File: src/rtl/calc_pkg.sv
// Shared types and defaults for the calculator step sequencer.
package calc_pkg;
  localparam int SEQ_CNT_WIDTH = 5;

  typedef enum logic [1:0] {IDLE, LOAD, RUN, DONE} seq_state_t;
endpackage

File: src/rtl/flex_counter.sv
// Up counter with sync clear that wraps to 1 after reaching rollover_val.
module flex_counter #(
  parameter int WIDTH = 5
) (
  input  logic             clk,
  input  logic             n_rst,
  input  logic             clear,
  input  logic             count_enable,
  input  logic [WIDTH-1:0] rollover_val,
  output logic [WIDTH-1:0] count_out,
  output logic             rollover_flag
);
  localparam logic [WIDTH-1:0] ONE = {{(WIDTH-1){1'b0}}, 1'b1};

  logic [WIDTH-1:0] next_count;
  logic             next_flag;

  always_comb begin
    next_count = count_out;
    next_flag  = rollover_flag;
    if (clear) begin
      next_count = '0;
      next_flag  = 1'b0;
    end else if (count_enable) begin
      next_count = (count_out == rollover_val) ? ONE : count_out + ONE;
      next_flag  = (next_count == rollover_val);
    end
  end

  always_ff @(posedge clk or negedge n_rst) begin
    if (!n_rst) begin
      count_out     <= '0;
      rollover_flag <= 1'b0;
    end else begin
      count_out     <= next_count;
      rollover_flag <= next_flag;
    end
  end
endmodule

File: src/rtl/calc_step_sequencer.sv
// Load / N-step / done sequencer for the calculator datapath; step index
// comes from a flex counter that is held clear outside RUN.
module calc_step_sequencer
  import calc_pkg::*;
#(
  parameter int CNT_WIDTH = SEQ_CNT_WIDTH
) (
  input  logic                 clk,
  input  logic                 n_rst,
  input  logic                 start,
  input  logic [CNT_WIDTH-1:0] op_cycles,
  input  logic                 abort,
  output logic                 busy,
  output logic                 load,
  output logic                 step_en,
  output logic [CNT_WIDTH-1:0] step_idx,
  output logic                 done,
  output logic                 err
);
  localparam logic [CNT_WIDTH-1:0] ONE = {{(CNT_WIDTH-1){1'b0}}, 1'b1};

  seq_state_t           state;
  logic [CNT_WIDTH-1:0] cycles_reg;
  logic [CNT_WIDTH-1:0] cnt;
  logic                 cnt_roll;
  logic                 last_step;

  flex_counter #(.WIDTH(CNT_WIDTH)) u_cnt (
    .clk          (clk),
    .n_rst        (n_rst),
    .clear        (state != RUN),
    .count_enable (state == RUN),
    .rollover_val (cycles_reg),
    .count_out    (cnt),
    .rollover_flag(cnt_roll)
  );

  // rollover_val = N is never reached inside RUN; the flag is only a backstop.
  assign last_step = (cnt == cycles_reg - ONE) || cnt_roll;

  always_ff @(posedge clk or negedge n_rst) begin
    if (!n_rst) begin
      state      <= IDLE;
      cycles_reg <= '0;
      err        <= 1'b0;
    end else begin
      case (state)
        IDLE: if (start) begin
          if (op_cycles != '0) begin
            cycles_reg <= op_cycles;
            err        <= 1'b0;
            state      <= LOAD;
          end else begin
            err   <= 1'b1;
            state <= DONE;
          end
        end
        LOAD: state <= abort ? IDLE : RUN;
        RUN: begin
          if (abort)          state <= IDLE;
          else if (last_step) state <= DONE;
        end
        DONE:    state <= IDLE;
        default: state <= IDLE;
      endcase
    end
  end

  assign busy     = (state == LOAD) || (state == RUN);
  assign load     = (state == LOAD);
  assign step_en  = (state == RUN);
  assign step_idx = (state == RUN) ? cnt : '0;
  assign done     = (state == DONE);
endmodule

File: config.mk
export PLATFORM = ihp-sg13g2
export DESIGN_NAME = calc_step_sequencer
export DESIGN_NICKNAME = d
export VERILOG_FILES = /design/src/rtl/calc_pkg.sv /design/src/rtl/flex_counter.sv /design/src/rtl/calc_step_sequencer.sv
export SDC_FILE = /design/constraint.sdc
export NUM_CORES = 1
export LEC_CHECK = 0
export ABC_CLOCK_PERIOD_IN_PS = 1150
export BUFFER_PORTS_ARGS = -buffer_cell sg13g2_buf_2
export CAP_MARGIN = 30
export CORE_AREA = 18 18 81 84
export CTS_CLUSTER_DIAMETER = 30
export DETAILED_ROUTE_END_ITERATION = 16
export DIE_AREA = 0 0 99 102
export PLACE_DENSITY = 0.67
export SLEW_MARGIN = 40
export SYNTH_ARGS = -nofsm -noshare
export SYNTH_HDL_FRONTEND = slang
export SYNTH_SLANG_ARGS = --single-unit
File: constraint.sdc
create_clock -name clk -period 1.15 [get_ports clk]
set_input_delay 0.345 -clock clk [delete_from_list [all_inputs] [get_ports clk]]
set_output_delay 0.345 -clock clk [all_outputs]
set_load 0.05 [all_outputs]
# [After elaboration in Yosys (flattened, before gate mapping)]
# Cells that the tools add are included.
[totals] elab_cells=37 input_bits=9 regBits=14
[classes] add_sub_neg=2 eq_ne=9 mux=13 reduce_logical=8
[ops] operator="5-bit 2-to-1 mux" count=4
[ops] operator="5-bit equality test" count=3
[ops] operator="2-bit 2-to-1 mux" count=5
[ops] operator="2-bit case mux with 4 select lines" count=1
[ops] operator="5-bit by 1-bit adder with 5-bit output, second input constant" count=1
[ops] operator="5-bit nonzero test" count=1
[ops] operator="5-bit by 1-bit subtractor with 5-bit output, second input constant" count=1
[ops] operator="2-bit equality test, second input constant" count=2
[ops] operator="2-bit != test, second input constant" count=2
[ops] operator="2-bit AND reduction" count=2
[ops] operator="1-bit 2-to-1 mux" count=3
[ops] operator="3-bit by 2-bit != test with 1-bit output, second input constant" count=1
[ops] operator="3-bit AND reduction" count=1
[ops] operator="2-bit by 1-bit equality test with 1-bit output, second input constant" count=1
[ops] operator="2-bit zero test" count=1
[ops] operator="1-bit logical OR" count=2
[ops] operator="2-bit nonzero test" count=1

# [Longest topological paths before layout]
# Gate-level depths: netlist of run 1.
[logic_depth] ltp_word=6 depth_mapped=6 depth_no_buf=5

# [By module]
# A second synthesis of run 1 with hierarchy kept.
[hier_totals] hier_cells=130 hier_area_um2=1934.0
[by_module_without_submodules] module="flex_counter" area_each_um2=1059.5 instances=1 cells_each=76
[by_module_without_submodules] module="calc_step_sequencer" area_each_um2=874.5 instances=1 cells_each=54

# [Least setup slack after synthesis of run 1]
# Ideal clock, no wire load.
[synth_timing] path_type="reg2out" from="reg state[1]" to="out step_idx[1]" setup_slack_ns=-0.148 stages_incl_launch_ff=4 arrival_ns=0.953 required_time_ns=0.805 cell_sequence="dfrbpq_1 nor2b_2 inv_1 nor2_1"
[synth_between] elab_chain_cells=2
[synth_rtl] item="start: declaration" line="calc_step_sequencer.sv:22" text="seq_state_t state;"
[synth_rtl] item="start signal: assignment" line="calc_step_sequencer.sv:58" text="LOAD: state <= abort ? IDLE : RUN;"
[synth_rtl] item="2-bit equality test"
[synth_rtl] item="via step_en" line="calc_step_sequencer.sv:15" text="output logic step_en,"
[synth_rtl] item="5-bit 2-to-1 mux" line="calc_step_sequencer.sv:72" text="assign step_idx = (state == RUN) ? cnt : '0;"
[synth_rtl] item="end: declaration" line="calc_step_sequencer.sv:16" text="output logic [CNT_WIDTH-1:0] step_idx,"
# The timed path passes the listed nets, and every way through them passes these cells.

# [Worst setup path in the final report of run 1]
[layout_timing] from="reg state[1]" to="out step_idx[2]"
[layout_between] elab_chain_cells=2
[layout_rtl] item="2-bit equality test" line="calc_step_sequencer.sv:72"
[layout_rtl] item="5-bit 2-to-1 mux" line="calc_step_sequencer.sv:72"
# No other way between the ends.

==> results.json, run 1 <==
{
  "dp.cells": 130,
  "initial_core_util_pct": 40.9,
  "finalSetupViolations": 0,
  "insertedDiodeCount": 0,
  "synth_seq_cells": 14,
  "io_buffers": 18,
  "top_layer": "Metal4",
  "cp_slowest_cell": "dfrbpq_2",
  "place_area_mm2": 0.00187,
  "nWellTaps": 0,
  "hold_viol": 0,
  "dp_hpwl_um": 2430,
  "metal2Wirelength_um": 1890,
  "max_stage_delay_ns": 0.20,
  "drtPass1Iterations": 4,
  "gp_congestion": 0.436,
  "cts_sinks": 14,
  "synth_top_area_share_pct": 41.8,
  "postLayoutCellArea_mm2": 0.00207,
  "multi_input_area_um2": 858,
  "drtIter0Drc": 140,
  "worst_pin_slew_ns": 0.184,
  "crit_chain": "nor2b_2, buf_8, inv_4, nor2_2, buf_8",
  "core-area_mm2": 0.00401,
  "reg2regPathDepth": 7,
  "viasPerCell": 5.99,
  "fin_skew_ns": 0.0142,
  "synthDistinctLibCells": 26,
  "num_vias": 856,
  "r2r-end": "u_cnt.rollover_flag$_DFF_PN0_",
  "regArea_um2": 693,
  "leakage_nw": 132,
  "fin_nets": 153,
  "cts_tree": "built",
  "syn_inst": 104,
  "grt_overflow": 0,
  "clk_latency_ns": 0.19,
  "die_y_um": 102,
  "status": "finished clean",
  "cp-start-kind": "flop",
  "fmax_ghz": 0.878,
  "critPathTopFamily": "buffers and inverters",
  "path_depth": 5,
  "max-cap-violations": 0,
  "p_total_w": 0.00139,
  "cp_data_required_time_ns": 0.81,
  "synth_area_per_cell_um2": 15.8,
  "cts-root-buf": "buf_2",
  "rsz0062_at_grt": "yes",
  "num_rows": 17,
  "fin_ws_ns": 0.0115,
  "vdd_ir_drop_max_mv": 4.76,
  "crit_path_max_fanout": 8,
  "critPathCaptureType": "primary output",
  "syn-cell-area_mm2": 0.00164,
  "cpMostUsedCell": "buf_8",
  "synth.area.top_cells": "dfrbpq_1, xnor2_1, mux2_1",
  "dp_slack_ns": -0.00299,
  "num-fill-cells": 242,
  "ys_warn_count": 1,
  "drive_gt1_share_pct": 30.1,
  "io_pins": 19,
  "finalCritPeriodShare_pct": 99.0,
  "wl_metal3_um": 1090,
  "dr_wl_metal4_um": 238,
  "numCtsBuffers": 3,
  "synthFlopType": "dfrbpq_1",
  "synth_nets": 113,
  "drt-total-wl_um": 3220,
  "clk_pin_slew_ns": 0.07,
  "instances_no_fill": 143,
  "slew_headroom_pct": 92.7,
  "holdCritStartpoint": "abort",
  "wl_per_cell_um": 22.5,
  "postRouteAntennaNets": 0,
  "die_x_um": 99,
  "critPathBufInv": 3,
  "arrival_ns": 0.79,
  "min_period_ns": 1.14,
  "timing.rr.start": "cycles_reg[2]$_DFFE_PN0P_",
  "grtUsageTotal_pct": 4.45,
  "synth_seq_area_share_pct": 41.8,
  "p_per_area_mw_per_mm2": 670,
  "grt_pass1_wl_um": 4990,
  "synth_top_area_cell": "dfrbpq_1",
  "antenna_found_initial": 0,
  "dieArea_mm2": 0.0101,
  "drv_fanout": 0,
  "critical_path_class": "reg2out",
  "area_growth_pct": 26.3,
  "drc": 0,
  "hp-class": "in2reg",
  "grt_max_degree": 9,
  "clock_path_buffers": 2,
  "rrSetupSlack_ns": 0.03,
  "startpoint": "state[1]$_DFFE_PN0P_",
  "grt_pass1_vias": 798,
  "hold_buffers": 0,
  "drv_slew": 0,
  "cp-endpoint": "step_idx[2]",
  "htree_levels": 1,
  "holdWs_ns": 0.314
}
-- cell usage in the layout, fill, tap and decap left out, types with 2 or more instances in the layout --
| cell | synthesis | routed |
|---|---|---|
| buf_2 | 1 | 18 |
| buf_1 | 0 | 16 |
| dfrbpq_1 | 14 | 10 |
| inv_1 | 10 | 8 |
| nand2b_1 | 7 | 7 |
| nor2_1 | 10 | 7 |
| buf_8 | 2 | 7 |
| xnor2_1 | 6 | 6 |
| and2_1 | 5 | 5 |
| o21ai_1 | 5 | 5 |
| nand2_1 | 4 | 4 |
| a21oi_1 | 4 | 4 |
| nor2b_1 | 5 | 4 |
| mux2_1 | 4 | 4 |
| dfrbpq_2 | 0 | 4 |
| nor2b_2 | 2 | 3 |
| xor2_1 | 3 | 3 |
| nand3_1 | 3 | 3 |
| nor2_2 | 0 | 3 |
| a221oi_1 | 3 | 3 |
| mux2_2 | 3 | 3 |
| a22oi_1 | 3 | 3 |
| nand4_1 | 2 | 2 |
| nor3_1 | 2 | 2 |
| nor4_1 | 2 | 2 |
-- power breakdown --
group          total (W)  internal, W  switching (W)
clock network   0.000166    0.0000624       0.000104
registers       0.000778     0.000736      0.0000426
logic           0.000444     0.000221       0.000223
-- metal layers --
layer   vias up  track usage, %
Metal1      442               -
Metal4        0               0
Metal5        -               0
Metal2      375            13.3
Metal3       39            5.39
-- synth_stat cells, types with 4 or more instances --
cell type  number
dfrbpq_1       14
inv_1          10
nor2_1         10
nand2b_1        7
xnor2_1         6
and2_1          5
nor2b_1         5
o21ai_1         5
a21oi_1         4
mux2_1          4
nand2_1         4
-- worst min path at each step --
stage	slack (ns)	to	cells past startpoint
after global placement	0.29	err$_DFFE_PN0P_	2
final	0.31	state[1]$_DFFE_PN0P_	2
after global routing	0.30	state[1]$_DFFE_PN0P_	2
after floorplan	0.28	state[0]$_DFFE_PN0P_	2
after CTS	0.31	state[1]$_DFFE_PN0P_	2
after detailed placement	0.30	state[0]$_DFFE_PN0P_	2
-- layout make-up --
cell class                 instances  share of cell area, %
clock buffer                       4                   1.66
inverter                          10                   2.98
multi-input combinational         77                   41.4
sequential                        14                   33.5
timing repair buffer              38                   20.5
-- cell families (layout without fill, tap and decap cells) --
kind of cell    after synthesis  count (layout)  synth area share (%)
xor+xnor                      9               9                  7.97
compound gates               15              15                  9.62
simple gates                 46              46                  25.8
flops                        14              14                  41.8
mux                           7               7                  8.08
buf+inv                      13              52                  6.75
-- timing repair --
action / in CTS / in global routing
setup buffers: 4 / 6
setup endpoints to repair: 5 / 12
gates resized for setup: 14 / 3
gates cloned: 0 / 0
pin swaps: 2 / 3
-- stage by stage --
step	utilization, %	setup TNS [ns]
floorplan	-	0
global placement	46.7	0
detailed placement	46.7	-0.00299
CTS	50.6	-0.00848
global route	51.7	-0.245
finish	51.7	0
No activity file was read; power rests on OpenSTA's default activity.
==> inputs of run 2 (changes only) <==
Settings changed: ABC_CLOCK_PERIOD_IN_PS 1150 to 1320, SKIP_CTS_REPAIR_TIMING set to 1.
Clock period 1.15 ns to 1.32 ns, I/O delays scaled along.
==> run 2 against run 1 <==
Net effect:
- total power is 16% lower
- wire length is 6.9% lower
- non-clock buffer count is 6 lower
- sequential share of layout area is 2.5 points higher
- via count is 10% lower
- core utilization is 3.9 points lower
- flip-flop and latch count stayed put
- register-to-register slack better by 0.18 ns
- critical path depth is 1 lower
- critical path type unchanged
==> results.json, run 2 (synthesis results as in run 1) <==
{
  "dp_slack_ns": 0.146,
  "cp_data_required_time_ns": 0.92,
  "tns_ns": 0,
  "finalSetupViolations": 0,
  "htree_levels": 1,
  "clk_latency_ns": 0.19,
  "die_x_um": 99,
  "p_comb_share_pct": 29.2,
  "dp_hpwl_um": 2310,
  "cts_sinks": 14,
  "cts-root-buf": "buf_2",
  "insertedDiodeCount": 0,
  "fmax_ghz": 0.795,
  "cts_tree": "built",
  "die_y_um": 102,
  "dieArea_mm2": 0.0101,
  "hold_viol": 0,
  "drtIter0Drc": 66,
  "final_common_cell": "buf_2",
  "num_rows": 17,
  "viasPerCell": 5.66,
  "core-area_mm2": 0.00401,
  "num_vias": 770,
  "nWellTaps": 0,
  "wl_per_cell_um": 22.1,
  "grt_overflow": 0,
  "swShare_pct": 26.4,
  "drv_fanout": 0,
  "area_growth_pct": 16.7,
  "arrival_ns": 0.86,
  "grt_max_degree": 9,
  "grt_pass1_wl_um": 4910,
  "vdd_ir_drop_max_mv": 3.31,
  "max-cap-violations": 0,
  "grt_pass1_vias": 794,
  "finalCritPeriodShare_pct": 95.3,
  "drt-total-wl_um": 3000,
  "instances_no_fill": 136,
  "cp-start-kind": "flop",
  "p_clk_share_pct": 11.8,
  "io_buffers": 18,
  "drc": 0,
  "status": "finished clean",
  "postRouteAntennaNets": 0,
  "grtUsageTotal_pct": 4.44,
  "crit_path_max_fanout": 5,
  "drtPass1Iterations": 4,
  "p_seq_share_pct": 59.0,
  "io_pins": 19,
  "fin_ws_ns": 0.0622,
  "initial_core_util_pct": 40.9,
  "min_period_ns": 1.26,
  "switching_power_w": 0.000306,
  "numCtsBuffers": 3,
  "clk_pin_slew_ns": 0.08,
  "fin_nets": 147,
  "fin_skew_ns": 0.00754,
  "leakage_nw": 139,
  "antenna_found_initial": 0,
  "rsz0062_at_grt": "yes",
  "p_per_area_mw_per_mm2": 606,
  "critPathCaptureType": "primary output",
  "clock_path_buffers": 2,
  "slew_headroom_pct": 89.9,
  "dp.cells": 128,
  "hp-class": "reg2reg",
  "intPower_w": 0.000853,
  "gp_congestion": 0.436,
  "drive_gt1_share_pct": 25.0,
  "worst_pin_slew_ns": 0.253,
  "drv_slew": 0,
  "critical_path_class": "reg2out",
  "mostFrequentLayoutCells": "buf_2, dfrbpq_1, nor2_1, inv_1, buf_1"
}
run 2: worst max-delay path, cell delays in order (launching register included):
cell and delay [ns]:
dfrbpq_2 0.21, nor2b_2 0.15, buf_2 0.11, and2_1 0.09, buf_4 0.12
run 2: per-layer routing:
metal | GRT usage [%] | vias to the layer above | wire, um
Metal2 | 12.1 | 342 | 1840
Metal3 | 6.24 | 4 | 1160
Metal1 | - | 424 | -
Metal5 | 0 | - | 0
Metal4 | 0 | 0 | 5
run 2: final cells by class:
cell class                 count  area [um^2]
timing repair buffer          32          301
fill                         253         2100
clock buffer                   3         27.2
multi-input combinational     77          844
sequential                    14          688
inverter                      10         54.4
run 2: power groups by stage:
stage / Sequential, W / Combinational, W / Clock (W)
4_1_cts: 0.000683 / 0.000324 / 0.000138
5_1_grt: 0.000689 / 0.000370 / 0.000154
3_5_place_dp: 0.000697 / 0.000321 / 0
2_1_floorplan: 0.000692 / 0.000239 / 0
3_3_place_gp: 0.000697 / 0.000315 / 0
6_report: 0.000684 / 0.000338 / 0.000137
run 2: final timing paths:
check                                              from                       endpoint  slack [ns]  depth (start not counted)
max in group asynchronous                         n_rst                err$_DFFE_PN0P_        0.67                          2
setup / recovery                   state[1]$_DFFE_PN0P_                    step_idx[3]        0.06                          4
min in group asynchronous                         n_rst   u_cnt.count_out[2]$_DFF_PN0_        0.44                          1
hold reg to reg                         err$_DFFE_PN0P_                err$_DFFE_PN0P_        0.32                          2
hold / removal                          err$_DFFE_PN0P_                err$_DFFE_PN0P_        0.32                          2
setup reg to reg           u_cnt.count_out[2]$_DFF_PN0_  u_cnt.rollover_flag$_DFF_PN0_        0.21                          5
run 2: per-stage QoR:
stage	area, um^2	power (W)	hold slack, ns	util (%)
2_1_floorplan	1640	0.000930	0.283	-
3_3_place_gp	1820	0.00101	0.290	45.3
3_5_place_dp	1820	0.00102	0.296	45.3
4_1_cts	1840	0.00115	0.321	46.0
5_1_grt	1910	0.00121	0.332	47.7
6_report	1910	0.00116	0.316	47.7
==> inputs of run 3 (changes only) <==
Settings changed: SETUP_SLACK_MARGIN set to 0.4.
==> run 3 against run 2 <==
Net effect:
- clock skew down 0.0053 ns
- global-route usage is 0.23 points lower
- clock-buffer cell count unchanged
- cell area is 17% higher
- sequential share of layout area fell by 4.5 points
- cell count is 12% higher
- first-iteration DRC count rose by 33%
- fmax up 6.3%
- total power grew 7.6%
- critical endpoint is now step_idx[4]
- highest routed layer unchanged
==> results.json, run 3 (synthesis results as in run 1) <==
{
  "status": "finished clean",
  "wl_per_cell_um": 21.7,
  "cp_data_required_time_ns": 0.92,
  "grtUsageTotal_pct": 4.21,
  "min_period_ns": 1.18,
  "num_rows": 17,
  "gp_congestion": 0.527,
  "holdCritStartpoint": "u_cnt.rollover_flag$_DFF_PN0_",
  "drtPass1Iterations": 4,
  "htree_levels": 1,
  "timing.rr.start": "u_cnt.count_out[0]$_DFF_PN0_",
  "grt_pass1_wl_um": 4700,
  "area_growth_pct": 36.6,
  "switching_power_w": 0.000326,
  "fin_nets": 163,
  "vdd_ir_drop_max_mv": 2.89,
  "mostFrequentLayoutCells": "buf_1, buf_2, buf_8",
  "startpoint": "state[1]$_DFFE_PN0P_",
  "clock_path_buffers": 2,
  "die_y_um": 102,
  "tns_ns": 0,
  "p_seq_share_pct": 55.7,
  "p_clk_share_pct": 10.2,
  "intPower_w": 0.000922,
  "swShare_pct": 26.1,
  "core-area_mm2": 0.00401,
  "cts-root-buf": "buf_2",
  "cts_sinks": 14,
  "io_buffers": 18,
  "place_area_mm2": 0.00181,
  "p_comb_share_pct": 34.1,
  "drtIter0Drc": 88,
  "nWellTaps": 0,
  "fin_skew_ns": 0.00228,
  "antenna_found_initial": 0,
  "final_common_cell": "buf_1",
  "max-cap-violations": 0,
  "initial_core_util_pct": 40.9,
  "critical_path_class": "reg2out",
  "num_vias": 860,
  "postRouteAntennaNets": 0,
  "grt_pass1_vias": 790,
  "critPathCaptureType": "primary output",
  "dieArea_mm2": 0.0101,
  "p_per_area_mw_per_mm2": 557,
  "grt_max_degree": 9,
  "crit_path_max_fanout": 8,
  "clk_pin_slew_ns": 0.08,
  "drv_slew": 0,
  "drc": 0,
  "drt-total-wl_um": 3300,
  "cp-start-kind": "flop",
  "holdWs_ns": 0.316,
  "numCtsBuffers": 3,
  "p_total_w": 0.00125,
  "slew_headroom_pct": 89.9,
  "finalSetupViolations": 0,
  "die_x_um": 99,
  "hold_viol": 0,
  "drive_gt1_share_pct": 36.8,
  "worst_pin_slew_ns": 0.252,
  "fmax_ghz": 0.845,
  "dp_hpwl_um": 2290,
  "insertedDiodeCount": 0,
  "hp-class": "reg2reg",
  "io_pins": 19,
  "grt_overflow": 0,
  "arrival_ns": 0.79,
  "leakage_nw": 124,
  "drv_fanout": 0,
  "postLayoutCellArea_mm2": 0.00224,
  "finalCritPeriodShare_pct": 89.6,
  "clk_latency_ns": 0.17,
  "cts_tree": "built",
  "rsz0062_at_grt": "yes",
  "viasPerCell": 5.66
}
==> run 3: cell types whose count changed in the layout (fill, tap and decap cells not counted), moves of 3 or more <==
| cell | change |
|---|---|
| buf_4 | -5 |
| buf_8 | +11 |
| buf_2 | -7 |
| nor2_2 | +4 |
| dfrbpq_1 | -9 |
| nor2_1 | -4 |
| dfrbpq_2 | +9 |
| and2_2 | +3 |
| and2_1 | -3 |
| buf_1 | +17 |
==> run 3: path summary, 6_finish.rpt <==
check / endpoint / slack [ns] / depth (start not counted)
worst max-delay path: step_idx[4] / 0.14 / 4
worst max register to register: u_cnt.rollover_flag$_DFF_PN0_ / 0.21 / 6
worst min register to register: state[0]$_DFFE_PN0P_ / 0.32 / 2
min in group asynchronous: cycles_reg[1]$_DFFE_PN0P_ / 0.47 / 1
worst min-delay path: state[0]$_DFFE_PN0P_ / 0.32 / 2
max in group asynchronous: u_cnt.count_out[4]$_DFF_PN0_ / 0.67 / 2
==> run 3: critical path, cell delays in order, from the launching register on <==
cell	delay [ns]
dfrbpq_2	0.21
nor2b_2	0.11
buf_8	0.10
and2_2	0.11
buf_8	0.09
==> run 3: through the flow <==
step	setup WS (ns)	utilization [%]	cells
6_report	0.137	55.9	152
5_1_grt	0.0777	55.9	152
4_1_cts	0.00853	45.9	127
3_5_place_dp	0.116	45.2	124
3_3_place_gp	0.181	45.2	124
2_1_floorplan	0.124	-	104
==> run 3: per-layer routing <==
layer,GRT usage (%),routed length (um),vias up
Metal5,0,0,-
Metal1,-,-,459
Metal2,10.4,1810,373
Metal3,6.80,1360,28
Metal4,0,125,0
==> run 3: power by group through the flow <==
stage	combinational, W	sequential [W]	clock (W)
after floorplan	0.000246	0.000695	0
after global placement	0.000301	0.000711	0
after detailed placement	0.000306	0.000713	0
after CTS	0.000308	0.000701	0.000133
after global routing	0.000461	0.000699	0.000148
final	0.000426	0.000695	0.000127
==> run 3: layout make-up <==
class	count	area, um^2
Clock buffer	3	27.2
Fill cell	239	1770
Inverter	10	68.9
Multi-Input combinational cell	77	893
Sequential cell	14	704
Timing Repair Buffer	48	548
